`src/rtl/store_aligner_if.sv`:
```
// Store aligner bus: shared memory-width type plus the pipeline-side store
// request channel and the data memory write channel grouped in one interface.
// master = pipeline / memory side (drives requests and mem_ready),
// slave  = store_aligner.
package store_aligner_pkg;

    // Memory access width as carried down the pipeline.
    typedef enum logic [2:0] {
        BYTE      = 3'd0,
        HALFWORD  = 3'd1,
        WORD      = 3'd2,
        UBYTE     = 3'd4,
        UHALFWORD = 3'd5,
        LWCP      = 3'd6
    } mem_data_t;

endpackage

interface store_aligner_if #(
    parameter int BITS           = 32,
    parameter int BYTES_PER_WORD = 4,
    parameter int ADDR_W         = 32
);
    import store_aligner_pkg::*;

    logic                      req_valid;
    logic                      req_ready;
    logic [ADDR_W-1:0]         req_addr;
    logic [BITS-1:0]           req_data;
    mem_data_t                 req_type;

    logic                      mem_wr_en;
    logic                      mem_ready;
    logic [ADDR_W-3:0]         mem_addr;
    logic [BITS-1:0]           mem_wdata;
    logic [BYTES_PER_WORD-1:0] mem_be;

    logic                      st_done;
    logic                      misalign_err;

    modport master (
        output req_valid, req_addr, req_data, req_type, mem_ready,
        input  req_ready, mem_wr_en, mem_addr, mem_wdata, mem_be,
               st_done, misalign_err
    );

    modport slave (
        input  req_valid, req_addr, req_data, req_type, mem_ready,
        output req_ready, mem_wr_en, mem_addr, mem_wdata, mem_be,
               st_done, misalign_err
    );

endinterface

```
`src/rtl/store_aligner.sv`:
```
// Store aligner: takes an LSB-justified store from the MEM stage, moves it
// into the right byte lanes, builds byte enables and issues one or two word
// writes to data memory over a ready/valid handshake.
// Optional feature macro: MISALIGNED_SPLIT_EN
//   defined   - stores crossing a word boundary are split into two beats
//   undefined - crossing stores are accepted, dropped, and flagged with a
//               one-cycle misalign_err pulse
module store_aligner
    import store_aligner_pkg::*;
#(
    parameter int BITS           = 32,
    parameter int BYTES_PER_WORD = 4,
    parameter int ADDR_W         = 32
) (
    input  logic           clk,
    input  logic           rst,
    store_aligner_if.slave io_bus
);

    typedef enum logic [1:0] {
        IDLE,
        BEAT0,
        BEAT1,
        ERR
    } state_t;

    state_t                    r_state;
    state_t                    w_nextState;

    logic [ADDR_W-3:0]         r_wordAddr;
    logic [BITS-1:0]           r_data;
    logic [BYTES_PER_WORD-1:0] r_mask;
    logic [1:0]                r_off;
`ifdef MISALIGNED_SPLIT_EN
    logic                      r_cross;
    logic [2:0]                w_hiShift;
`endif

    logic                      w_accept;
    logic [1:0]                w_off;
    logic [BYTES_PER_WORD-1:0] w_mask;
    logic [BITS-1:0]           w_laneMask;
    logic                      w_cross;

    logic                      w_wrEn;
    logic [ADDR_W-3:0]         w_memAddr;
    logic [BITS-1:0]           w_wdata;
    logic [BYTES_PER_WORD-1:0] w_be;
    logic                      w_done;
    logic                      w_misalign;

    assign w_off    = io_bus.req_addr[1:0];
    assign w_accept = (r_state == IDLE) && io_bus.req_valid;

    // Decode the request width into a base byte mask, its bit-lane expansion
    // (used to zero the lanes the store does not own) and whether the store
    // spills past the end of its word.
    always_comb begin
        w_mask     = '1;
        w_cross    = 1'b0;
        w_laneMask = '0;
        case (io_bus.req_type)
            BYTE, UBYTE: begin
                w_mask  = BYTES_PER_WORD'(1);
                w_cross = 1'b0;
            end
            HALFWORD, UHALFWORD: begin
                w_mask  = BYTES_PER_WORD'(3);
                w_cross = (w_off == 2'd3);
            end
            default: begin
                w_mask  = '1;
                w_cross = (w_off != 2'd0);
            end
        endcase
        for (int i = 0; i < BYTES_PER_WORD; i++) begin
            w_laneMask[8*i +: 8] = {8{w_mask[i]}};
        end
    end

    // State register plus the request fields captured at acceptance.
    always_ff @(posedge clk or posedge rst) begin
        if (rst) begin
            r_state    <= IDLE;
            r_wordAddr <= '0;
            r_data     <= '0;
            r_mask     <= '0;
            r_off      <= '0;
`ifdef MISALIGNED_SPLIT_EN
            r_cross    <= 1'b0;
`endif
        end else begin
            r_state <= w_nextState;
            if (w_accept) begin
                r_wordAddr <= io_bus.req_addr[ADDR_W-1:2];
                r_data     <= io_bus.req_data & w_laneMask;
                r_mask     <= w_mask;
                r_off      <= w_off;
`ifdef MISALIGNED_SPLIT_EN
                r_cross    <= w_cross;
`endif
            end
        end
    end

    // Next-state: a crossing store either walks through both beats or,
    // without splitting, takes a single error cycle before returning to IDLE.
    always_comb begin
        w_nextState = r_state;
        case (r_state)
            IDLE: begin
                if (io_bus.req_valid) begin
`ifdef MISALIGNED_SPLIT_EN
                    w_nextState = BEAT0;
`else
                    w_nextState = w_cross ? ERR : BEAT0;
`endif
                end
            end
            BEAT0: begin
                if (io_bus.mem_ready) begin
`ifdef MISALIGNED_SPLIT_EN
                    w_nextState = r_cross ? BEAT1 : IDLE;
`else
                    w_nextState = IDLE;
`endif
                end
            end
`ifdef MISALIGNED_SPLIT_EN
            BEAT1: begin
                if (io_bus.mem_ready) begin
                    w_nextState = IDLE;
                end
            end
`endif
            default: begin
                w_nextState = IDLE;
            end
        endcase
    end

`ifdef MISALIGNED_SPLIT_EN
    assign w_hiShift = 3'(BYTES_PER_WORD) - {1'b0, r_off};
`endif

    // Beat outputs are pure functions of state and captured fields, so reset
    // clears them immediately; the low beat shifts data up by the offset,
    // the high beat carries the bytes that spilled over into the next word.
    always_comb begin
        w_wrEn     = 1'b0;
        w_memAddr  = '0;
        w_wdata    = '0;
        w_be       = '0;
        w_done     = 1'b0;
        w_misalign = 1'b0;
        case (r_state)
            BEAT0: begin
                w_wrEn    = 1'b1;
                w_memAddr = r_wordAddr;
                w_wdata   = r_data << {r_off, 3'b000};
                w_be      = r_mask << r_off;
`ifdef MISALIGNED_SPLIT_EN
                w_done    = io_bus.mem_ready && !r_cross;
`else
                w_done    = io_bus.mem_ready;
`endif
            end
`ifdef MISALIGNED_SPLIT_EN
            BEAT1: begin
                w_wrEn    = 1'b1;
                w_memAddr = r_wordAddr + (ADDR_W-2)'(1);
                w_wdata   = r_data >> {w_hiShift, 3'b000};
                w_be      = r_mask >> w_hiShift;
                w_done    = io_bus.mem_ready;
            end
`else
            ERR: begin
                w_misalign = 1'b1;
            end
`endif
            default: begin
                w_wrEn = 1'b0;
            end
        endcase
    end

    assign io_bus.req_ready    = (r_state == IDLE);
    assign io_bus.mem_wr_en    = w_wrEn;
    assign io_bus.mem_addr     = w_memAddr;
    assign io_bus.mem_wdata    = w_wdata;
    assign io_bus.mem_be       = w_be;
    assign io_bus.st_done      = w_done;
`ifdef MISALIGNED_SPLIT_EN
    assign io_bus.misalign_err = 1'b0;
`else
    assign io_bus.misalign_err = w_misalign;
`endif

endmodule

```
`src/flat_wrapper.sv`:
```
// flat-port wrapper written by rule: the top's interface ports become plain ports
module store_aligner_flat import store_aligner_pkg::*;
#(
    parameter int BITS           = 32,
    parameter int BYTES_PER_WORD = 4,
    parameter int ADDR_W         = 32
)
  (clk, rst, io_bus_req_valid, io_bus_req_addr, io_bus_req_data, io_bus_req_type, io_bus_mem_ready, io_bus_req_ready, io_bus_mem_wr_en, io_bus_mem_addr, io_bus_mem_wdata, io_bus_mem_be, io_bus_st_done, io_bus_misalign_err);
  store_aligner_if #(.BITS(BITS), .BYTES_PER_WORD(BYTES_PER_WORD), .ADDR_W(ADDR_W)) io_bus_i ();
  input  logic clk;
  input  logic rst;
  input wire logic [$bits(io_bus_i.req_valid)-1:0] io_bus_req_valid;
  input wire logic [$bits(io_bus_i.req_addr)-1:0] io_bus_req_addr;
  input wire logic [$bits(io_bus_i.req_data)-1:0] io_bus_req_data;
  input wire logic [$bits(io_bus_i.req_type)-1:0] io_bus_req_type;
  input wire logic [$bits(io_bus_i.mem_ready)-1:0] io_bus_mem_ready;
  output wire logic [$bits(io_bus_i.req_ready)-1:0] io_bus_req_ready;
  output wire logic [$bits(io_bus_i.mem_wr_en)-1:0] io_bus_mem_wr_en;
  output wire logic [$bits(io_bus_i.mem_addr)-1:0] io_bus_mem_addr;
  output wire logic [$bits(io_bus_i.mem_wdata)-1:0] io_bus_mem_wdata;
  output wire logic [$bits(io_bus_i.mem_be)-1:0] io_bus_mem_be;
  output wire logic [$bits(io_bus_i.st_done)-1:0] io_bus_st_done;
  output wire logic [$bits(io_bus_i.misalign_err)-1:0] io_bus_misalign_err;
  assign io_bus_i.req_valid = io_bus_req_valid;
  assign io_bus_i.req_addr = io_bus_req_addr;
  assign io_bus_i.req_data = io_bus_req_data;
  assign io_bus_i.req_type = io_bus_req_type;
  assign io_bus_i.mem_ready = io_bus_mem_ready;
  assign io_bus_req_ready = io_bus_i.req_ready;
  assign io_bus_mem_wr_en = io_bus_i.mem_wr_en;
  assign io_bus_mem_addr = io_bus_i.mem_addr;
  assign io_bus_mem_wdata = io_bus_i.mem_wdata;
  assign io_bus_mem_be = io_bus_i.mem_be;
  assign io_bus_st_done = io_bus_i.st_done;
  assign io_bus_misalign_err = io_bus_i.misalign_err;
  store_aligner #(.BITS(BITS), .BYTES_PER_WORD(BYTES_PER_WORD), .ADDR_W(ADDR_W)) u_core (.clk(clk), .rst(rst), .io_bus(io_bus_i));
endmodule
```
`config.mk`:
```
export PLATFORM = asap7
export DESIGN_NAME = store_aligner_flat
export DESIGN_NICKNAME = d
export VERILOG_FILES = /design/src/rtl/store_aligner_if.sv /design/src/rtl/store_aligner.sv /design/src/flat_wrapper.sv
export SDC_FILE = /design/constraint.sdc
export NUM_CORES = 1
export LEC_CHECK = 0
export ABC_AREA = 1
export BUFFER_PORTS_ARGS = -buffer_cell BUFx3_ASAP7_75t_R
export CAP_MARGIN = 10
export CELL_PAD_IN_SITES_DETAIL_PLACEMENT = 1
export CELL_PAD_IN_SITES_GLOBAL_PLACEMENT = 1
export CORE_ASPECT_RATIO = 0.9
export CORE_UTILIZATION = 45
export CORNER = TC
export CTS_CLUSTER_SIZE = 40
export DETAILED_ROUTE_END_ITERATION = 8
export PLACE_DENSITY = 0.87
export SYNTH_ARGS = -nofsm -noshare
export SYNTH_HDL_FRONTEND = slang
export SYNTH_SLANG_ARGS = --single-unit
```
`constraint.sdc`:
```
# times in ps, capacitances in fF
create_clock -name clk -period 690 [get_ports clk]
set_input_delay 34.5 -clock clk [delete_from_list [all_inputs] [get_ports clk]]
set_output_delay 34.5 -clock clk [all_outputs]
set_load 1 [all_outputs]
```
==> run_results.csv, run 1 <==
group,metric,value,unit
finish,nFillCells,1116,
global_route,grt_usage,10.7,%
cts,cts_inserted_buffers,9,
yosys,synthArstFlopShare,100,%
timing,final_hold_viol_count,0,
setup_path,reg2regPathDepth,5,
cts,clock_path_buffers,2,
routing,viasPerCell,6.29,
global_route,grt_pass1_vias,5230,
global_route,grt_pass1_wl,2.65,mm
setup_path,critical_path.max_fanout,17,
setup_path,end_kind,"output port",
placed_design,pre_cts_ws,266,ps
die,dieArea,198,um2
hold_path,min_to,"u_core.r_data[21]",
yosys,synth-simple-area-share,23.9,%
timing,finalCritPeriodShare,70.4,%
timing,slew_headroom,28.1,%
finish,nNetsFinal,813,
setup_path,start_kind,"flop",
routing,routed_wl,1.67,mm
routing,drc,0,
finish,synthToLayoutAreaGrowth,33.7,%
routing,wire_per_inst,2.01,um
timing,drv_slew,0,
global_route,globalRoute.totalOverflow,0,
die,die_w,14.7,um
yosys,synth_comb_area_leader,"compound AO/OA/AOI/OAI gates",
setup_path,r2r_start,"u_core.r_state[1]",
timing,rsz0062_at_grt,"no",
timing,worst_slack,204,ps
yosys,yosys_warnings,1,
cts,clock_sinks,69,
routing,num_vias,5228,
power_and_ir_drop,ir_drop,1.73,mV
routing,ant_nets,0,
timing,clock.fmax,2060,MHz
power_and_ir_drop,cellPowerDensity,5560,mW/mm2
yosys,synthTopCellsByCount,"OAI21x1 (117), NOR2x1 (92), DFFASRHQNx1 (69)",
yosys,synth_area,65.4,um2
global_route,grt_max_degree,85,
routing,first_pass_iters,4,
die,rows,42,
cts,clkTransAtPathRegs,24,ps
yosys,syn-instance-count,473,
die,dieHeight,13.4,um
yosys,synth_top_area_share,40.0,%
finish,diodes,0,
cts,htreeDepth,3,
die,ios,141,
finish,drive_gt1_share,35.9,%
cts,root_buffer,"BUFx4",
yosys,ys_types,23,
die,core,143,um2
yosys,synth_ff_type,"DFFASRHQNx1",
timing,setup_viol,0,
die,start_util,45.7,%
setup_path,cp.required,656,ps
placed_design,dpl.hpwl,1.16,mm
hold_path,hp-class,"input port to flop",
timing,fin_skew,3.59,ps
timing,min_period,486,ps
hold_path,hold_path_depth,4,
yosys,avgSynthCellArea,0.138,um2
timing,fin_setup_tns,0,ps
yosys,seq_area_frac_synth,40.0,%
cts,cts_tree,"done",
flow_run,maxCapViolCount,0,
setup_path,path_class,"flop to output port",
hold_path,min_from,"io_bus_req_data[21]",
yosys,synth_compound_area_share,27.4,%
placed_design,gp_congestion,0.572,
status,status,"finished, final reports clean",
setup_path,r2r-end,"u_core.r_data[19]",
yosys,synth-seq-cells,69,
routing,drtIter0Drc,83,
yosys,synth-adder-area-share,0.201,%
yosys,yosysTopAreaCell,"DFFASRHQNx1",
cts,clkLatencyLatePin,64,ps
setup_path,r2r_slack,248,ps
power_and_ir_drop,p_leak,63.9,nW
timing,worst_pin_slew,230,ps
setup_path,cp.arrival,451,ps
yosys,synth_area_leaders,"DFFASRHQNx1 (40%), OAI21x1 (21%), NOR2x1 (12%)",
placed_design,io_buffers,139,
yosys,synth_xor_area_share,0,%
yosys,yosysMostFrequentCell,"OAI21x1",
==> cells in the final DEF (no fill, tap or decap), types with 12 or more instances in the layout <==
cell,n
NOR2x1,92
BUFx2,83
BUFx3,143
NAND2x2,12
DFFASRHQNx1,69
NAND2x1,59
INVx1,40
OAI21x1,117
TIEHIx1,69
==> logic make-up after synthesis <==
group | after synthesis
DFF | 69
adders and majority gates | 1
buffers and inverters | 79
and+or+nand+nor | 169
other | 1
AOI/OAI and AO/OA | 154
==> area by class of cell <==
| cell class | instances | area, um2 | area share (%) |
|---|---|---|---|
| multi-input combinational | 324 | 33.7 | 38.5 |
| timing repair buffer | 226 | 18.6 | 21.3 |
| inverter | 43 | 1.92 | 2.20 |
| sequential | 69 | 26.2 | 29.9 |
| clock buffer | 11 | 1.17 | 1.33 |
| tie | 69 | 3.02 | 3.45 |
| tap | 84 | 2.45 | 2.80 |
| clock inverter | 5 | 0.423 | 0.483 |
==> what timing repair did <==
item	CTS	global route
hold endpoints to repair	67	7
hold buffers	75	7
setup buffers	0	0
gates resized for setup	0	0
==> metal layers <==
metal	vias to the layer above	part of all wire, %	global-route usage, %	wire (um)
M6	0	0	0	0
M7	-	0	0	0
M3	308	51	22.0	846
M1	1978	-	-	-
M4	109	9.0	3.47	151
M2	2833	34	22.2	574
M5	0	5.9	4.67	99
==> state kept, by name, summed over array words and instances (netlist names) <==
signal	cells
u_core.r_data	32
u_core.r_wordAddr	30
u_core.r_mask	3
u_core.r_off	2
u_core.r_state	2
==> report_power, final <==
part           switching [mW]  internal [mW]  leakage [nW]
Combinational           0.131         0.0942          50.4
Sequential             0.0388          0.143          11.6
Clock                  0.0453         0.0331          1.87
==> worst max path at each step <==
stage,start,end,slack [ps],depth (start not counted)
final,u_core.r_off[1],io_bus_mem_wdata[16],204,5
after global routing,u_core.r_off[1],io_bus_mem_wdata[18],188,5
after CTS,u_core.r_off[1],io_bus_mem_wdata[18],207,5
after detailed placement,u_core.r_state[1],u_core.r_state[0],266,5
after global placement,u_core.r_state[1],u_core.r_state[0],268,5
after floorplan,u_core.r_state[0],io_bus_mem_wdata[23],447,5
==> worst max-delay path, stage by stage (launching register included) <==
cell and delay [ps]:
DFFASRHQNx1 153, INVx1 96, BUFx3 62, AOI211x1 29, NOR2x1 19, BUFx3 21
==> per-stage QoR <==
| step | power, mW | area [um2] | instances | util [%] | hold WS [ps] |
|---|---|---|---|---|---|
| after floorplan | 0.344 | 68.4 | 541 | - | 30.9 |
| after global placement | 0.397 | 79.9 | 733 | 55.8 | 46.9 |
| after detailed placement | 0.402 | 79.9 | 733 | 55.8 | 47.4 |
| after CTS | 0.486 | 87.0 | 824 | 60.7 | 1.35 |
| after global routing | 0.506 | 87.5 | 831 | 61.0 | 0.111 |
| final | 0.486 | 87.5 | 831 | 61.0 | 3.23 |
(Power assumes the default switching activity.)
==> run 2, diff against run 1 <==
--- a/config.mk
+++ b/config.mk
@@ -11,11 +11,11 @@
 export CELL_PAD_IN_SITES_DETAIL_PLACEMENT = 1
 export CELL_PAD_IN_SITES_GLOBAL_PLACEMENT = 1
 export CORE_ASPECT_RATIO = 0.9
-export CORE_UTILIZATION = 45
+export CORE_UTILIZATION = 38
 export CORNER = TC
 export CTS_CLUSTER_SIZE = 40
 export DETAILED_ROUTE_END_ITERATION = 8
-export PLACE_DENSITY = 0.87
+export PLACE_DENSITY = 0.79
 export SYNTH_ARGS = -nofsm -noshare
 export SYNTH_HDL_FRONTEND = slang
 export SYNTH_SLANG_ARGS = --single-unit
==> constraint.sdc (replaced) <==
# times in ps, capacitances in fF
create_clock -name clk -period 440 [get_ports clk]
set_input_delay 22 -clock clk [delete_from_list [all_inputs] [get_ports clk]]
set_output_delay 22 -clock clk [all_outputs]
set_load 1 [all_outputs]
==> run 2 against run 1 <==
  * Register-to-register slack lost 110 ps
  * Critical path depth grew 1
  * Via count grew 5.7%
  * Die area grew 16%
  * Power grew 59%
  * Global-route usage shrank 1.1 points
  * Largest cell class unchanged
  * Sequential power grew 52%
  * Largest power group unchanged
  * Sequential share of layout area shrank 1.6 points
  * Clock skew grew 0.25 ps
  * Clock power grew 57%
  * Setup slack lost 180 ps
==> run_results.csv, run 2 (synthesis results as in run 1) <==
group,metric,value,unit
finish,drive_gt1_share,40.9,%
die,dieArea,229,um2
setup_path,cp_num_buf_inv,3,
status,status,"finished, final reports clean",
routing,dr_wl_m4,115,um
timing,worst_slack,27.7,ps
power_and_ir_drop,p_switching,0.340,mW
placed_design,gp_congestion,0.555,
die,die_w,15.8,um
finish,largest_register_ffs,32,
power_and_ir_drop,cellInternalPower,0.431,mW
power_and_ir_drop,p_leak,68.5,nW
die,core,167,um2
setup_path,start_kind,"flop",
cts,root_buffer,"BUFx4",
timing,min_period,412,ps
setup_path,max_stage_delay,87,ps
cts,clkLatencyLatePin,63,ps
setup_path,cp.arrival,390,ps
routing,drtIter0Drc,117,
cts,post_cts_resized,0,
flow_run,maxCapViolCount,0,
timing,fin_skew,3.85,ps
timing,worst_pin_slew,226,ps
timing,finalCritPeriodShare,93.7,%
timing,rsz0062_at_grt,"no",
routing,drc,0,
finish,final_cells,900,
finish,final_common_cell,"BUFx3",
cts,cts_tree,"done",
power_and_ir_drop,clockPowerShare,16.0,%
finish,synthToLayoutAreaGrowth,41.2,%
timing,slew_headroom,29.5,%
placed_design,pre_cts_ws,127,ps
global_route,grt_pass1_vias,5493,
power_and_ir_drop,ir_drop,2.20,mV
finish,top_register,"u_core.r_data",
power_and_ir_drop,p_comb_share,48.1,%
hold_path,hp-class,"input port to asynchronous set/reset pin",
cts,clock_path_buffers,2,
power_and_ir_drop,cellPowerDensity,8350,mW/mm2
routing,viasPerCell,6.14,
cts,clkTransAtPathRegs,24,ps
setup_path,cp.required,418,ps
die,ios,141,
timing,fin_setup_tns,0,ps
routing,wire_per_inst,1.94,um
routing,first_pass_iters,3,
timing,clock.fmax,2430,MHz
global_route,grt_usage,9.58,%
placed_design,io_buffers,139,
cts,cts_inserted_buffers,9,
routing,routed_wl,1.75,mm
setup_path,critical_path.max_fanout,50,
timing,final_hold_viol_count,0,
routing,dr_wl_m3,873,um
cts,htreeDepth,3,
finish,reg.largest.list,"u_core.r_data: 32 flops, u_core.r_wordAddr: 30 flops, u_core.r_mask: 3 flops",
die,dieHeight,14.4,um
setup_path,critical_path.top_delay_family,"flip-flops",
cts,clock_sinks,69,
setup_path,r2r_start,"u_core.r_state[1]",
setup_path,crit_slowest_cell,"DFFASRHQNx1",
placed_design,dpl.cell_count,742,
timing,setup_viol,0,
placed_design,dpl.hpwl,1.18,mm
setup_path,reg2regPathDepth,5,
die,rows,45,
finish,layout_common_cells,"BUFx3 (145), BUFx2 (143), OAI21x1 (117), NOR2x1 (92)",
setup_path,end_kind,"output port",
die,start_util,39.1,%
power_and_ir_drop,swShare,44.1,%
routing,ant_nets,0,
global_route,grt_max_degree,84,
global_route,globalRoute.totalOverflow,0,
timing,drv_slew,0,
power_and_ir_drop,seq_power_share,36.0,%
setup_path,path_class,"flop to output port",
routing,num_vias,5528,
setup_path,r2r-end,"u_core.r_wordAddr[16]",
setup_path,r2r_slack,138,ps
global_route,grt_pass1_wl,2.78,mm
finish,diodes,0,
finish,nNetsFinal,877,
setup_path,crit_chain,"INVx1 > NAND2x1 > BUFx6f > NOR2x1 > OA21x2 > BUFx3",
routing,m2_length,655,um
-- run 2: stage by stage --
step	total power, mW	instance area [um2]	hold slack, ps	util (%)
final	0.772	92.4	1.82	55.2
after global routing	0.805	92.4	3.79	55.2
after CTS	0.774	92.4	4.84	55.2
after detailed placement	0.631	80.4	35.3	48.1
after global placement	0.625	80.4	34.4	48.1
after floorplan	0.539	68.4	18.4	-
-- run 2: cell type report --
type / count / area (um2)
Tie cell: 69 / 3.02
Fill cell: 1265 / 74.9
Sequential cell: 69 / 26.2
Clock inverter: 5 / 0.423
Clock buffer: 10 / 1.12
Timing Repair Buffer: 290 / 23.4
Inverter: 43 / 1.92
Tap cell: 90 / 2.62
Multi-Input combinational cell: 324 / 33.7
-- run 2: power by group through the flow --
| stage | Sequential (mW) | Clock (mW) | Combinational, mW |
|---|---|---|---|
| final | 0.277 | 0.123 | 0.371 |
| after global routing | 0.281 | 0.131 | 0.392 |
| after CTS | 0.278 | 0.125 | 0.371 |
| after detailed placement | 0.283 | 0 | 0.348 |
| after global placement | 0.281 | 0 | 0.344 |
| after floorplan | 0.272 | 0 | 0.267 |
-- run 2: repair_timing --
| action | 4_1_cts | 5_1_grt |
|---|---|---|
| hold buffers | 143 | 0 |
| endpoints found under the hold margin | 90 | 0 |
| setup buffers | 0 | 0 |
-- run 2: worst register-to-register path, stage delays in order (launching register included) --
cell	delay, ps
DFFASRHQNx1	89
NAND2x2	31
NOR2x2	17
BUFx6f	51
NAND2x1	89
OAI21x1	18
-- run 2: worst max-delay path by stage --
| stage | depth (start not counted) | startpoint | end | slack, ps |
|---|---|---|---|---|
| 2_1_floorplan | 5 | u_core.r_state[0] | u_core.r_data[0] | 205 |
| 4_1_cts | 6 | u_core.r_state[0] | io_bus_mem_wdata[8] | 55 |
| 3_5_place_dp | 6 | u_core.r_state[0] | io_bus_mem_wdata[8] | 127 |
| 5_1_grt | 6 | u_core.r_state[0] | io_bus_mem_wdata[15] | 13 |
| 3_3_place_gp | 6 | u_core.r_state[0] | io_bus_mem_wdata[8] | 133 |
| 6_report | 6 | u_core.r_state[0] | io_bus_mem_wdata[15] | 28 |
-- run 2: per-layer routing --
metal	part of all wire, %	track usage, %	vias to the layer above
M1	-	-	2105
M2	38	20.9	3043
M3	50	19.3	277
M4	6.6	2.31	103
M5	5.8	4.25	0
M6	0	0	0
M7	0	0	-
==> run 3, diff against run 2 <==
--- a/config.mk
+++ b/config.mk
@@ -15,6 +15,7 @@
 export CORNER = TC
 export CTS_CLUSTER_SIZE = 40
 export DETAILED_ROUTE_END_ITERATION = 8
+export HOLD_SLACK_MARGIN = 5.0
 export PLACE_DENSITY = 0.79
 export SYNTH_ARGS = -nofsm -noshare
 export SYNTH_HDL_FRONTEND = slang
==> run 3 against run 2 <==
  * Cell area rose by 1.6%
  * Via count rose by 1.7%
  * Clock skew fell by 0.14 ps
  * Sequential share of layout area fell by 0.44 points
  * Critical endpoint unchanged
  * Setup slack improved by 3.9 ps
  * Register-to-register slack got worse by 8 ps
  * Clock power barely moved
  * Largest power group unchanged
  * Largest cell class unchanged
==> run_results.csv, run 3 (synthesis results as in run 1) <==
group,metric,value,unit
power_and_ir_drop,p_leak,70.0,nW
routing,viasPerCell,6.11,
finish,largest_register_ffs,32,
global_route,grt_usage,9.58,%
die,dieArea,229,um2
setup_path,path_class,"flop to output port",
global_route,grt_pass1_vias,5539,
die,die_w,15.8,um
timing,min_period,408,ps
cts,clock_path_buffers,2,
die,start_util,39.1,%
finish,layout_common_cells,"BUFx2 (163), BUFx3 (145), OAI21x1 (117), NOR2x1 (92)",
setup_path,critical_path.max_fanout,50,
setup_path,max_stage_delay,87,ps
setup_path,crit_chain,"INVx1 > NAND2x1 > BUFx6f > NOR2x1 > OA21x2 > BUFx3",
finish,top_register,"u_core.r_data",
global_route,globalRoute.totalOverflow,0,
cts,cts_tree,"done",
routing,first_pass_iters,3,
timing,worst_slack,31.5,ps
power_and_ir_drop,cellPowerDensity,8310,mW/mm2
global_route,grt_pass1_wl,2.77,mm
timing,finalCritPeriodShare,92.8,%
die,dieHeight,14.4,um
die,core,167,um2
die,rows,45,
die,ios,141,
setup_path,start_kind,"flop",
timing,fin_skew,3.71,ps
timing,holdWs,8.30,ps
timing,clock.fmax,2450,MHz
finish,diodes,0,
routing,drtIter0Drc,118,
status,status,"finished, final reports clean",
placed_design,gp_congestion,0.555,
timing,rsz0062_at_grt,"no",
cts,clkTransAtPathRegs,24,ps
routing,num_vias,5624,
placed_design,dpl.hpwl,1.18,mm
setup_path,end_kind,"output port",
cts,cts_inserted_buffers,9,
global_route,grt_max_degree,84,
timing,final_hold_viol_count,0,
routing,routed_wl,1.76,mm
flow_run,maxCapViolCount,0,
finish,reg.largest.list,"u_core.r_data: 32 flops, u_core.r_wordAddr: 30 flops, u_core.r_mask: 3 flops",
timing,slew_headroom,27.3,%
timing,worst_pin_slew,233,ps
finish,synthToLayoutAreaGrowth,43.4,%
cts,root_buffer,"BUFx4",
routing,ant_nets,0,
cts,clkLatencyLatePin,63,ps
routing,wire_per_inst,1.92,um
setup_path,cp.arrival,386,ps
cts,ctsHoldBuffers,152,
power_and_ir_drop,ir_drop,2.22,mV
setup_path,cp.required,418,ps
finish,drive_gt1_share,42.3,%
timing,setup_viol,0,
routing,drc,0,
placed_design,io_buffers,139,
finish,nNetsFinal,897,
timing,fin_setup_tns,0,ps
cts,post_cts_resized,0,
cts,post-cts-setup-buffers,0,
placed_design,pre_cts_ws,127,ps
setup_path,crit_slowest_cell,"DFFASRHQNx1",
cts,htreeDepth,3,
cts,clock_sinks,69,
hold_path,hp-class,"input port to flop",
timing,drv_slew,0,
finish,final_common_cell,"BUFx2",
run 3: changes by cell type in the layout (fill, tap and decap cells not counted), sizes merged:
cell,before,now
BUF,300,320
run 3: area by class of cell:
type                            instances  area (um2)
Fill cell                            1283        73.5
Tap cell                               90        2.62
Clock inverter                          5       0.423
Timing Repair Buffer                  310        24.9
Sequential cell                        69        26.2
Tie cell                               69        3.02
Multi-Input combinational cell        324        33.7
Inverter                               43        1.92
Clock buffer                           10        1.12
run 3: final timing paths:
check                      slack [ps]                     to  cells past startpoint                   from
min in group asynchronous          19       u_core.r_data[4]                      4                    rst
min                                 8      u_core.r_data[17]                      5    io_bus_req_data[17]
max                                32   io_bus_mem_wdata[15]                      6      u_core.r_state[0]
max in group asynchronous         278  u_core.r_wordAddr[23]                      5                    rst
max reg2reg                       130  u_core.r_wordAddr[16]                      5      u_core.r_state[1]
min reg2reg                        57  u_core.r_wordAddr[20]                      1  u_core.r_wordAddr[20]
run 3: critical path: cells and delay by family, from the launching register on:
kind | cells | cell delay, ps
AO/OA/AOI/OAI | 1 | 34
AND/OR/NAND/NOR | 2 | 80
flip-flops | 1 | 87
buffers and inverters | 3 | 89
run 3: per-layer routing:
metal  GRT usage [%]  vias to the layer above  routed length [um]
M2              20.9                     3093                 644
M7                 0                        -                   0
M3              19.3                      285                 891
M5              4.24                        0                  96
M6                 0                        0                   0
M1                 -                     2145                   -
M4              2.38                      101                 130
run 3: report_power, final:
part           internal, mW  total, mW  switching [mW]
combinational         0.161      0.379           0.218
clock                0.0518      0.123          0.0713
sequential            0.224      0.278          0.0535
total                 0.437      0.780           0.343
run 3: metrics by stage:
stage | area (um2) | cells | power (mW) | util, %
after global placement | 80.4 | 742 | 0.625 | 48.1
final | 93.8 | 920 | 0.780 | 56.1
after global routing | 93.8 | 920 | 0.812 | 56.1
after floorplan | 68.4 | 541 | 0.539 | -
after detailed placement | 80.4 | 742 | 0.631 | 48.1
after CTS | 93.0 | 909 | 0.779 | 55.6
